### config.mk
export PLATFORM = ihp-sg13g2
export DESIGN_NAME = bin2bcd_seq
export DESIGN_NICKNAME = d
export VERILOG_FILES = /design/src/rtl/bin2bcd_seq.sv
export SDC_FILE = /design/constraint.sdc
export NUM_CORES = 1
export LEC_CHECK = 0
export ABC_AREA = 1
export BUFFER_PORTS_ARGS = -buffer_cell sg13g2_buf_2
export CORE_AREA = 20 20 103 106
export CTS_CLUSTER_SIZE = 6
export DETAILED_ROUTE_END_ITERATION = 7
export DIE_AREA = 0 0 123 126
export HOLD_SLACK_MARGIN = 0.1
export PLACE_DENSITY = 0.78
export SYNTH_ARGS = -nofsm -noshare
export SYNTH_HDL_FRONTEND = slang
export SYNTH_SLANG_ARGS = --single-unit
### constraint.sdc
create_clock -name clk -period 3.2 [get_ports clk]
set_clock_uncertainty 0.15 [all_clocks]
set_input_delay 0.16 -clock clk [delete_from_list [all_inputs] [get_ports clk]]
set_output_delay 0.16 -clock clk [all_outputs]
set_load 0.01 [all_outputs]
### src/rtl/bin2bcd_seq.sv
// rtl/bin2bcd_seq.sv - sequential shift-and-add-3 binary to BCD converter, one bit per clock
module bin2bcd_seq #(
  parameter int BIN_W  = 8,
  parameter int DIGITS = 3
) (
  input  logic                  clk,
  input  logic                  rst,
  input  logic                  start,
  input  logic [BIN_W-1:0]      bin,
  output logic                  busy,
  output logic                  done,
  output logic [4*DIGITS-1:0]   bcd,
  output logic                  overflow
);

  localparam int CNT_W = $clog2(BIN_W);
  localparam logic [CNT_W-1:0] LAST_CNT = CNT_W'(BIN_W - 1);

  typedef enum logic {IDLE, SHIFT} state_t;

  state_t                state_q, state_d;
  logic [BIN_W-1:0]      bin_sr_q, bin_sr_d;
  logic [4*DIGITS-1:0]   work_q, work_d;
  logic                  ovf_acc_q, ovf_acc_d;
  logic [CNT_W-1:0]      cnt_q, cnt_d;
  logic [4*DIGITS-1:0]   bcd_q, bcd_d;
  logic                  overflow_q, overflow_d;
  logic                  done_q, done_d;

  logic [4*DIGITS-1:0]   corr;
  logic [4*DIGITS-1:0]   shifted;
  logic                  out_bit;

  // Add-3 correction on every digit, then shift the next binary bit in at the bottom.
  always_comb begin
    corr = '0;
    for (int i = 0; i < DIGITS; i++) begin
      corr[4*i +: 4] = (work_q[4*i +: 4] >= 4'd5) ? work_q[4*i +: 4] + 4'd3
                                                   : work_q[4*i +: 4];
    end
    out_bit = corr[4*DIGITS-1];
    shifted = {corr[4*DIGITS-2:0], bin_sr_q[BIN_W-1]};
  end

  always_comb begin
    state_d    = state_q;
    bin_sr_d   = bin_sr_q;
    work_d     = work_q;
    ovf_acc_d  = ovf_acc_q;
    cnt_d      = cnt_q;
    bcd_d      = bcd_q;
    overflow_d = overflow_q;
    done_d     = 1'b0;
    case (state_q)
      IDLE: begin
        if (start) begin
          bin_sr_d  = bin;
          work_d    = '0;
          ovf_acc_d = 1'b0;
          cnt_d     = '0;
          state_d   = SHIFT;
        end
      end
      SHIFT: begin
        work_d    = shifted;
        bin_sr_d  = bin_sr_q << 1;
        ovf_acc_d = ovf_acc_q | out_bit;
        cnt_d     = cnt_q + CNT_W'(1);
        if (cnt_q == LAST_CNT) begin
          bcd_d      = shifted;
          overflow_d = ovf_acc_q | out_bit;
          done_d     = 1'b1;
          cnt_d      = '0;
          state_d    = IDLE;
        end
      end
      default: state_d = IDLE;
    endcase
  end

  always_ff @(posedge clk) begin
    if (rst) begin
      state_q    <= IDLE;
      bin_sr_q   <= '0;
      work_q     <= '0;
      ovf_acc_q  <= 1'b0;
      cnt_q      <= '0;
      bcd_q      <= '0;
      overflow_q <= 1'b0;
      done_q     <= 1'b0;
    end else begin
      state_q    <= state_d;
      bin_sr_q   <= bin_sr_d;
      work_q     <= work_d;
      ovf_acc_q  <= ovf_acc_d;
      cnt_q      <= cnt_d;
      bcd_q      <= bcd_d;
      overflow_q <= overflow_d;
      done_q     <= done_d;
    end
  end

  assign busy     = (state_q == SHIFT);
  assign done     = done_q;
  assign bcd      = bcd_q;
  assign overflow = overflow_q;

endmodule

==> summary.txt, run 1 <==
outcome - finished clean
post-synth top area share - 57.36%
IO Count - 26
clock sinks - 39
Setup crit start kind - input pin
Synthesis Warnings - 1
final number of max-transition violations - 0
top cells by count, synth - 60 x nand2_1, 39 x dfrbpq_1, 25 x inv_1
DR DRC count - 0
die height - 126 um
RSZ-0062 raised after global routing - no
setup bufs post-CTS - 0
largest net degree at the start of global routing - 9
DRT Wirelength - 5.365 mm
GRT overflow - 0
dominant synthesized flop cell - dfrbpq_1
Worst Path Arrival - 1330 ps
sequential fraction of the synthesis area - 57.36%
full die area - 15,500 um^2
number of max-cap violations - 0
Initial Util - 48.52%
worst reg-to-reg setup slack - 1930 ps
TritonCTS clock tree - done
WL Metal4 - 110 um
Vias - 1,475
endpoint type of the worst setup path - register
Tcrit/Tclk final - 43.33%
Cells after Synth - 211
area grow syn2layout - 23.97%
diode count - 0
Clock Latency Late Sink - 230 ps
worst hold-check path type - reg2reg
min setup slack post-route - 1813 ps
ratio of cells with drive above 1 in the final layout - 13.80%
clock-pin slew on the worst setup and hold paths - 40 ps
# resized after CTS - 0
root buf cell - buf_4
Port Buf Inserts - 25
DRT Pass-1 Iters - 4
synth top area cells - dfrbpq_1 57%, nand2_1 13%, a21oi_1 6.3%, inv_1 4.1%, o21ai_1 3.5%
Die Wd - 123 um
initial antenna violation count - 0
GPL Wtd Cong - 0.5053
Metal2 WL - 3.048 mm
Least-Margin Pin Slew - 260.2 ps
required time worst endpoint - 3140 ps
Peak VDD IR - 1.763 mV
H-tree level count - 3
Leak - 0.1879 uW
CP Class - in2reg
minimum clock period - 1387 ps
Fin. Hold Viols - 0
DP Worst Slack - 1939 ps
fmax - 721.2 MHz
PwrDens - 222.8 nW/um^2
Synth Register Bits - 39
wire length on Metal3 - 2.207 mm
routed len/inst - 18.06 um
Synth cell types - 22
crit-path max FO - 8
DRT iter0 DRCs - 73
vias in the first global route - 1,495
tapcell count - 0
setup TNS - 0 ps
GRT Overall Usage - 5.199%
Synth Cell Area - 3331 um^2
HPWL Detailed - 4.035 mm
cts bufs inserted - 9
Routed Antenna Nets - 0
Vias/cell - 4.966
Clock Path Buffers - 2
global-route wire length before repair - 8.827 mm
Setup Viol. Count Final - 0
dominant cell type by area after synthesis - dfrbpq_1
cell with the most instances after synthesis - nand2_1
max-fanout violation count - 0
Core Region - 6866 um^2
syn avg cell area - 15.79 um^2
Final nets - 309
FP Rows - 22
Rel. slew slack - 89.62%
cell usage in the layout (no fill, tap or decap), types with 9 or more instances in the layout:
master and n:
a22oi_1 10, buf_1 12, o21ai_1 13, dlygate4sd3_1 11, inv_1 26, dfrbpq_1 39, buf_4 9, nand2_1 60
tiehi 39, buf_2 25, a21oi_1 23
worst paths after layout:
check                                           end  cells after the start           startpoint
worst max-delay path            bcd[1]$_SDFFE_PP0P_                      8                  rst
worst min-delay path            bcd[8]$_SDFFE_PP0P_                      2  bcd[8]$_SDFFE_PP0P_
worst min register to register  bcd[8]$_SDFFE_PP0P_                      2  bcd[8]$_SDFFE_PP0P_
worst max register to register  bcd[1]$_SDFFE_PP0P_                     10      busy$_SDFF_PP0_
kinds of logic after synthesis:
family / after synthesis / share of synthesized area [%]
other: 1 / 0.2179
buffers and inverters: 37 / 7.735
AND/OR/NAND/NOR: 82 / 19.07
XOR/XNOR: 5 / 2.179
AO/OA/AOI/OAI: 47 / 13.44
flip-flops: 39 / 57.36
layer usage:
layer	up-vias	part of all wire (%)	global-route usage [%]
Metal1	836	-	-
Metal2	610	57	14.32
Metal3	29	41	7.454
Metal4	0	2.1	0
Metal5	-	0	0
worst max-delay path, cell delays in order:
cell,delay (ps)
dlygate4sd3_1,360
buf_2,100
buf_1,150
nor2_2,100
buf_1,170
buf_1,160
nand2_1,80
o21ai_1,50
final cells by class:
cell class	count	area (um^2)
Clock buffer	9	130.6
Clock inverter	1	5.443
Fill cell	377	2736
Inverter	27	150.6
Multi-Input combinational cell	134	1156
Sequential cell	39	1911
Tie cell	39	283.0
Timing Repair Buffer	48	493.5
per-stage QoR:
step	instances	utilization (%)	hold WS, ps	instance area [um^2]	total power, uW
2_1_floorplan	249	-	124.5	3607	700.9
3_3_place_gp	276	55.55	138.0	3814	710.0
3_5_place_dp	276	55.55	143.9	3814	711.0
4_1_cts	297	60.15	155.7	4130	927.0
5_1_grt	297	60.15	169.2	4130	949.4
6_report	297	60.15	154.0	4130	920.0
registers in the layout, indices dropped and copies added, names as in the netlist:
register and cells:
bin_sr_q 8, bcd 12, done 1, busy 1
cnt_q 3, overflow 1, ovf_acc_q 1, work_q 12
where the power goes:
| group | internal, uW | total, uW | switching, uW |
|---|---|---|---|
| Sequential | 667 | 670 | 2.98 |
| Combinational | 16.9 | 41.6 | 24.7 |
| Clock | 104 | 208 | 104 |
what timing repair did:
action                     4_1_cts  5_1_grt
hold buffers                    11        0
setup endpoints to repair        0        0
hold endpoints to repair        12        0
(Power assumes the default switching activity.)
==> inputs of run 2 (changes only) <==
Clock period 3.2 ns to 1.4 ns, I/O delays scaled along.
==> summary.txt, run 2 (synthesis gave the netlist of run 1 again) <==
Routed Antenna Nets - 0
GRT overflow - 0
initial antenna violation count - 0
post-placement cell count - 277
TritonCTS clock tree - done
GPL Wtd Cong - 0.5077
Die Wd - 123 um
endpoint type of the worst setup path - register
GRT Overall Usage - 5.205%
most frequent cells in the layout - 60 x nand2_1, 39 x dfrbpq_1, 39 x tiehi
DR DRC count - 0
Setup crit start kind - register
Vias - 1,487
tapcell count - 0
fmax - 759.6 MHz
top layer in use - Metal4
die height - 126 um
DRT Pass-1 Iters - 4
DRT iter0 DRCs - 45
max-fanout violation count - 0
Setup Viol. Count Final - 0
WL Metal4 - 58 um
Rel. slew slack - 93.51%
CP Class - reg2reg
Fin. Hold Viols - 0
minimum clock period - 1316 ps
worst reg-to-reg setup slack - 80 ps
Port Buf Inserts - 25
Metal2 WL - 3.140 mm
Core Region - 6866 um^2
Initial Util - 48.52%
RSZ-0062 raised after global routing - no
diode count - 0
FP Rows - 22
slowest stage delay, CP - 380 ps
root buf cell - buf_4
Tcrit/Tclk final - 94.04%
routed len/inst - 18.10 um
Vias/cell - 4.990
Clock Path Buffers - 2
final number of max-transition violations - 0
clock sinks - 39
fin cells - 298
# resized after CTS - 0
worst hold-check path type - reg2reg
outcome - finished clean
number of max-cap violations - 0
Final nets - 310
required time worst endpoint - 1360 ps
largest net degree at the start of global routing - 9
vias in the first global route - 1,539
Worst Path Arrival - 1270 ps
setup TNS - 0 ps
IO Count - 26
area grow syn2layout - 24.35%
Leak - 0.1859 uW
PwrDens - 508.1 nW/um^2
ratio of cells with drive above 1 in the final layout - 14.77%
global-route wire length before repair - 8.906 mm
most used cell, CP - nand2_2
cts bufs inserted - 9
crit-path max FO - 8
H-tree level count - 3
clock-pin slew on the worst setup and hold paths - 40 ps
wire length on Metal3 - 2.195 mm
Clock Latency Late Sink - 220 ps
HPWL Detailed - 4.156 mm
Crit-path slowest cell - dlygate4sd3_1
DRT Wirelength - 5.394 mm
Peak VDD IR - 5.496 mV
Least-Margin Pin Slew - 162.8 ps
full die area - 15,500 um^2
cell chain of the critical path - nand2_2 > inv_2 > nand2_2 > inv_2 > nand2_2 > nand2b_2 > a21oi_1 > dlygate4sd3_1
most common cell after layout, fill and taps aside - nand2_1
## run 2: changes by cell type in the layout (fill, tap and decap cells not counted)
cell,previous run,this run
buf_2,25,28
buf_1,12,10
## run 2: report_power, final
part,internal (uW),switching [uW]
Sequential,1530,7.82
Combinational,39.6,55.4
Clock,237,239
Total,1800,302
## run 2: metrics by stage
stage | total power, uW | setup slack [ps] | hold slack, ps | utilization (%) | area, um^2
5_1_grt | 2177 | 26.44 | 172.8 | 60.33 | 4142
3_5_place_dp | 1628 | 193.5 | 107.1 | 55.73 | 3827
3_3_place_gp | 1625 | 220.5 | 99.55 | 55.73 | 3827
2_1_floorplan | 1602 | 312.0 | 34.47 | - | 3607
4_1_cts | 2122 | 85.52 | 155.5 | 60.33 | 4142
6_report | 2105 | 83.51 | 149.4 | 60.33 | 4142
## run 2: layout make-up
cell class	count	area, um^2
timing repair buffer	49	506.2
multi-input combinational	134	1156
clock buffer	9	130.6
tie	39	283.0
inverter	27	150.6
fill	381	2723
clock inverter	1	5.443
sequential	39	1911
## run 2: path summary, 6_finish.rpt
check / end / cells past startpoint / start
setup / recovery: cnt_q[2]$_SDFFE_PP0P_ / 8 / busy$_SDFF_PP0_
hold / removal: bcd[6]$_SDFFE_PP0P_ / 2 / bcd[6]$_SDFFE_PP0P_
setup reg to reg: cnt_q[2]$_SDFFE_PP0P_ / 8 / busy$_SDFF_PP0_
hold reg to reg: bcd[6]$_SDFFE_PP0P_ / 2 / bcd[6]$_SDFFE_PP0P_
## run 2: routing by layer
layer / up-vias / GRT usage [%]
Metal1: 841 / -
Metal4: 0 / 0
Metal3: 11 / 7.567
Metal5: - / 0
Metal2: 635 / 14.20
## run 2: worst max-delay path, delay by kind of cell (launching register included)
kind                   cells  cell delay (ps)
buffers and inverters      3              460
DFF                        1              250
AOI/OAI and AO/OA          1               50
and+or+nand+nor            4              290
## run 2: what timing repair did
| item | 4_1_cts | 5_1_grt |
|---|---|---|
| setup buffers | 0 | 0 |
| setup endpoints to repair | 0 | 0 |
| hold buffers | 11 | 0 |
| hold endpoints to repair | 35 | 0 |
==> inputs of run 3 (changes only) <==
Settings changed: CORE_AREA 20 20 103 106 to 20 20 99 102, DIE_AREA 0 0 123 126 to 0 0 119 122, PLACE_DENSITY 0.78 to 0.85.
==> summary.txt, run 3 (synthesis gave the netlist of run 1 again) <==
outcome - finished clean
TritonCTS clock tree - done
DRT iter0 DRCs - 50
cell chain of the critical path - buf_1 > buf_1 > buf_1 > buf_2
slowest stage delay, CP - 240 ps
Leak - 0.1335 uW
critical path buffer and inverter count - 4
H-tree level count - 3
required time worst endpoint - 1180 ps
worst hold slack - 148.7 ps
minimum clock period - 1308 ps
Crit-path slowest cell - dfrbpq_1
endpoint type of the worst setup path - output port
WL Metal4 - 75 um
Vias - 1,467
CP Class - reg2out
Vias/cell - 4.956
full die area - 14,520 um^2
setup TNS - 0 ps
Clock Latency Late Sink - 220 ps
wire length on Metal3 - 2.110 mm
DRT Wirelength - 5.060 mm
worst hold-check path type - reg2reg
tapcell count - 0
global-route wire length before repair - 8.568 mm
routed len/inst - 17.09 um
DRT Pass-1 Iters - 4
GPL Wtd Cong - 0.4969
crit-path max FO - 8
Metal2 WL - 2.874 mm
Worst Path Arrival - 1090 ps
diode count - 0
DR DRC count - 0
Hold Path Stages - 2
ratio of cells with drive above 1 in the final layout - 14.53%
DP Worst Slack - 197.2 ps
area grow syn2layout - 23.58%
HPWL Detailed - 3.915 mm
final number of max-transition violations - 0
Tcrit/Tclk final - 93.45%
clock-pin slew on the worst setup and hold paths - 40 ps
FP Rows - 20
Port Buf Inserts - 25
most used cell, CP - buf_1
final core occ - 69.18%
Die Wd - 119 um
Peak VDD IR - 2.877 mV
most common cell after layout, fill and taps aside - nand2_1
min setup slack post-route - 91.67 ps
most frequent cells in the layout - 60 x nand2_1, 39 x dfrbpq_1, 39 x tiehi
root buf cell - buf_4
max-fanout violation count - 0
Core Region - 5951 um^2
PwrDens - 509.3 nW/um^2
clock sinks - 39
die height - 122 um
Routed Antenna Nets - 0
vias in the first global route - 1,506
cts bufs inserted - 9
RSZ-0062 raised after global routing - no
WP depth - 4
fmax - 764.3 MHz
delay-heaviest family, CP - buffers and inverters
Rel. slew slack - 89.88%
Setup Viol. Count Final - 0
Fin. Hold Viols - 0
initial antenna violation count - 0
Clock Path Buffers - 2
largest net degree at the start of global routing - 9
Initial Util - 55.98%
Setup crit start kind - register
Least-Margin Pin Slew - 253.9 ps
GRT Overall Usage - 5.340%
Final nets - 308
number of max-cap violations - 0
IO Count - 26
R2R depth - 9
setup bufs post-CTS - 0
GRT overflow - 0
[run 3: cell types whose count changed in the layout (fill, tap and decap cells not counted), sizes merged]
cell         previous run  this run
buf                    47        46
dlygate4sd3            11        10
[run 3: worst paths after layout]
| kind | startpoint | end | slack [ps] |
|---|---|---|---|
| min reg2reg | bcd[6]$_SDFFE_PP0P_ | bcd[6]$_SDFFE_PP0P_ | 150 |
| max | busy$_SDFF_PP0_ | busy | 90 |
| min | bcd[6]$_SDFFE_PP0P_ | bcd[6]$_SDFFE_PP0P_ | 150 |
| max reg2reg | busy$_SDFF_PP0_ | overflow$_SDFFE_PP0P_ | 180 |
[run 3: area by class of cell]
class | instances | area (um^2)
clock inverters | 1 | 5.443
repair buffers | 47 | 480.8
clock buffers | 9 | 130.6
multi-input cells | 134 | 1156
tie cells | 39 | 283.0
fillers | 298 | 1834
flip-flops and latches | 39 | 1911
inverters | 27 | 150.6
[run 3: worst reg2reg max path: stages, from the launching register on]
cell and delay, ps:
dfrbpq_1 240, nand2_2 80, inv_2 50, nand2_2 60, inv_2 40, nand2_2 60, nor2_2 130, buf_2 170
nand2_1 80, o21ai_1 40
[run 3: metal layers]
metal   vias up  share of wire, %  global-route usage [%]
Metal2      621                57                   14.67
Metal3       14                42                   7.719
Metal1      832                 -                       -
Metal5        -                 0                       0
Metal4        0               1.5                       0
[run 3: timing repair]
item                                   in CTS  in global routing
endpoints found under the hold margin      32                  0
gates resized for setup                     0                  0
hold buffers                               10                  0
[run 3: report_power, final]
part | total [uW] | internal [uW] | switching, uW
clock | 470 | 237 | 233
combinational | 93.4 | 38.7 | 54.7
sequential | 1530 | 1530 | 7.24
[run 3: metrics by stage]
stage	total power [uW]	cell area [um^2]	std cells
2_1_floorplan	1602	3607	249
5_1_grt	2161	4117	296
3_3_place_gp	1624	3818	276
3_5_place_dp	1626	3818	276
6_report	2097	4117	296
4_1_cts	2110	4117	296
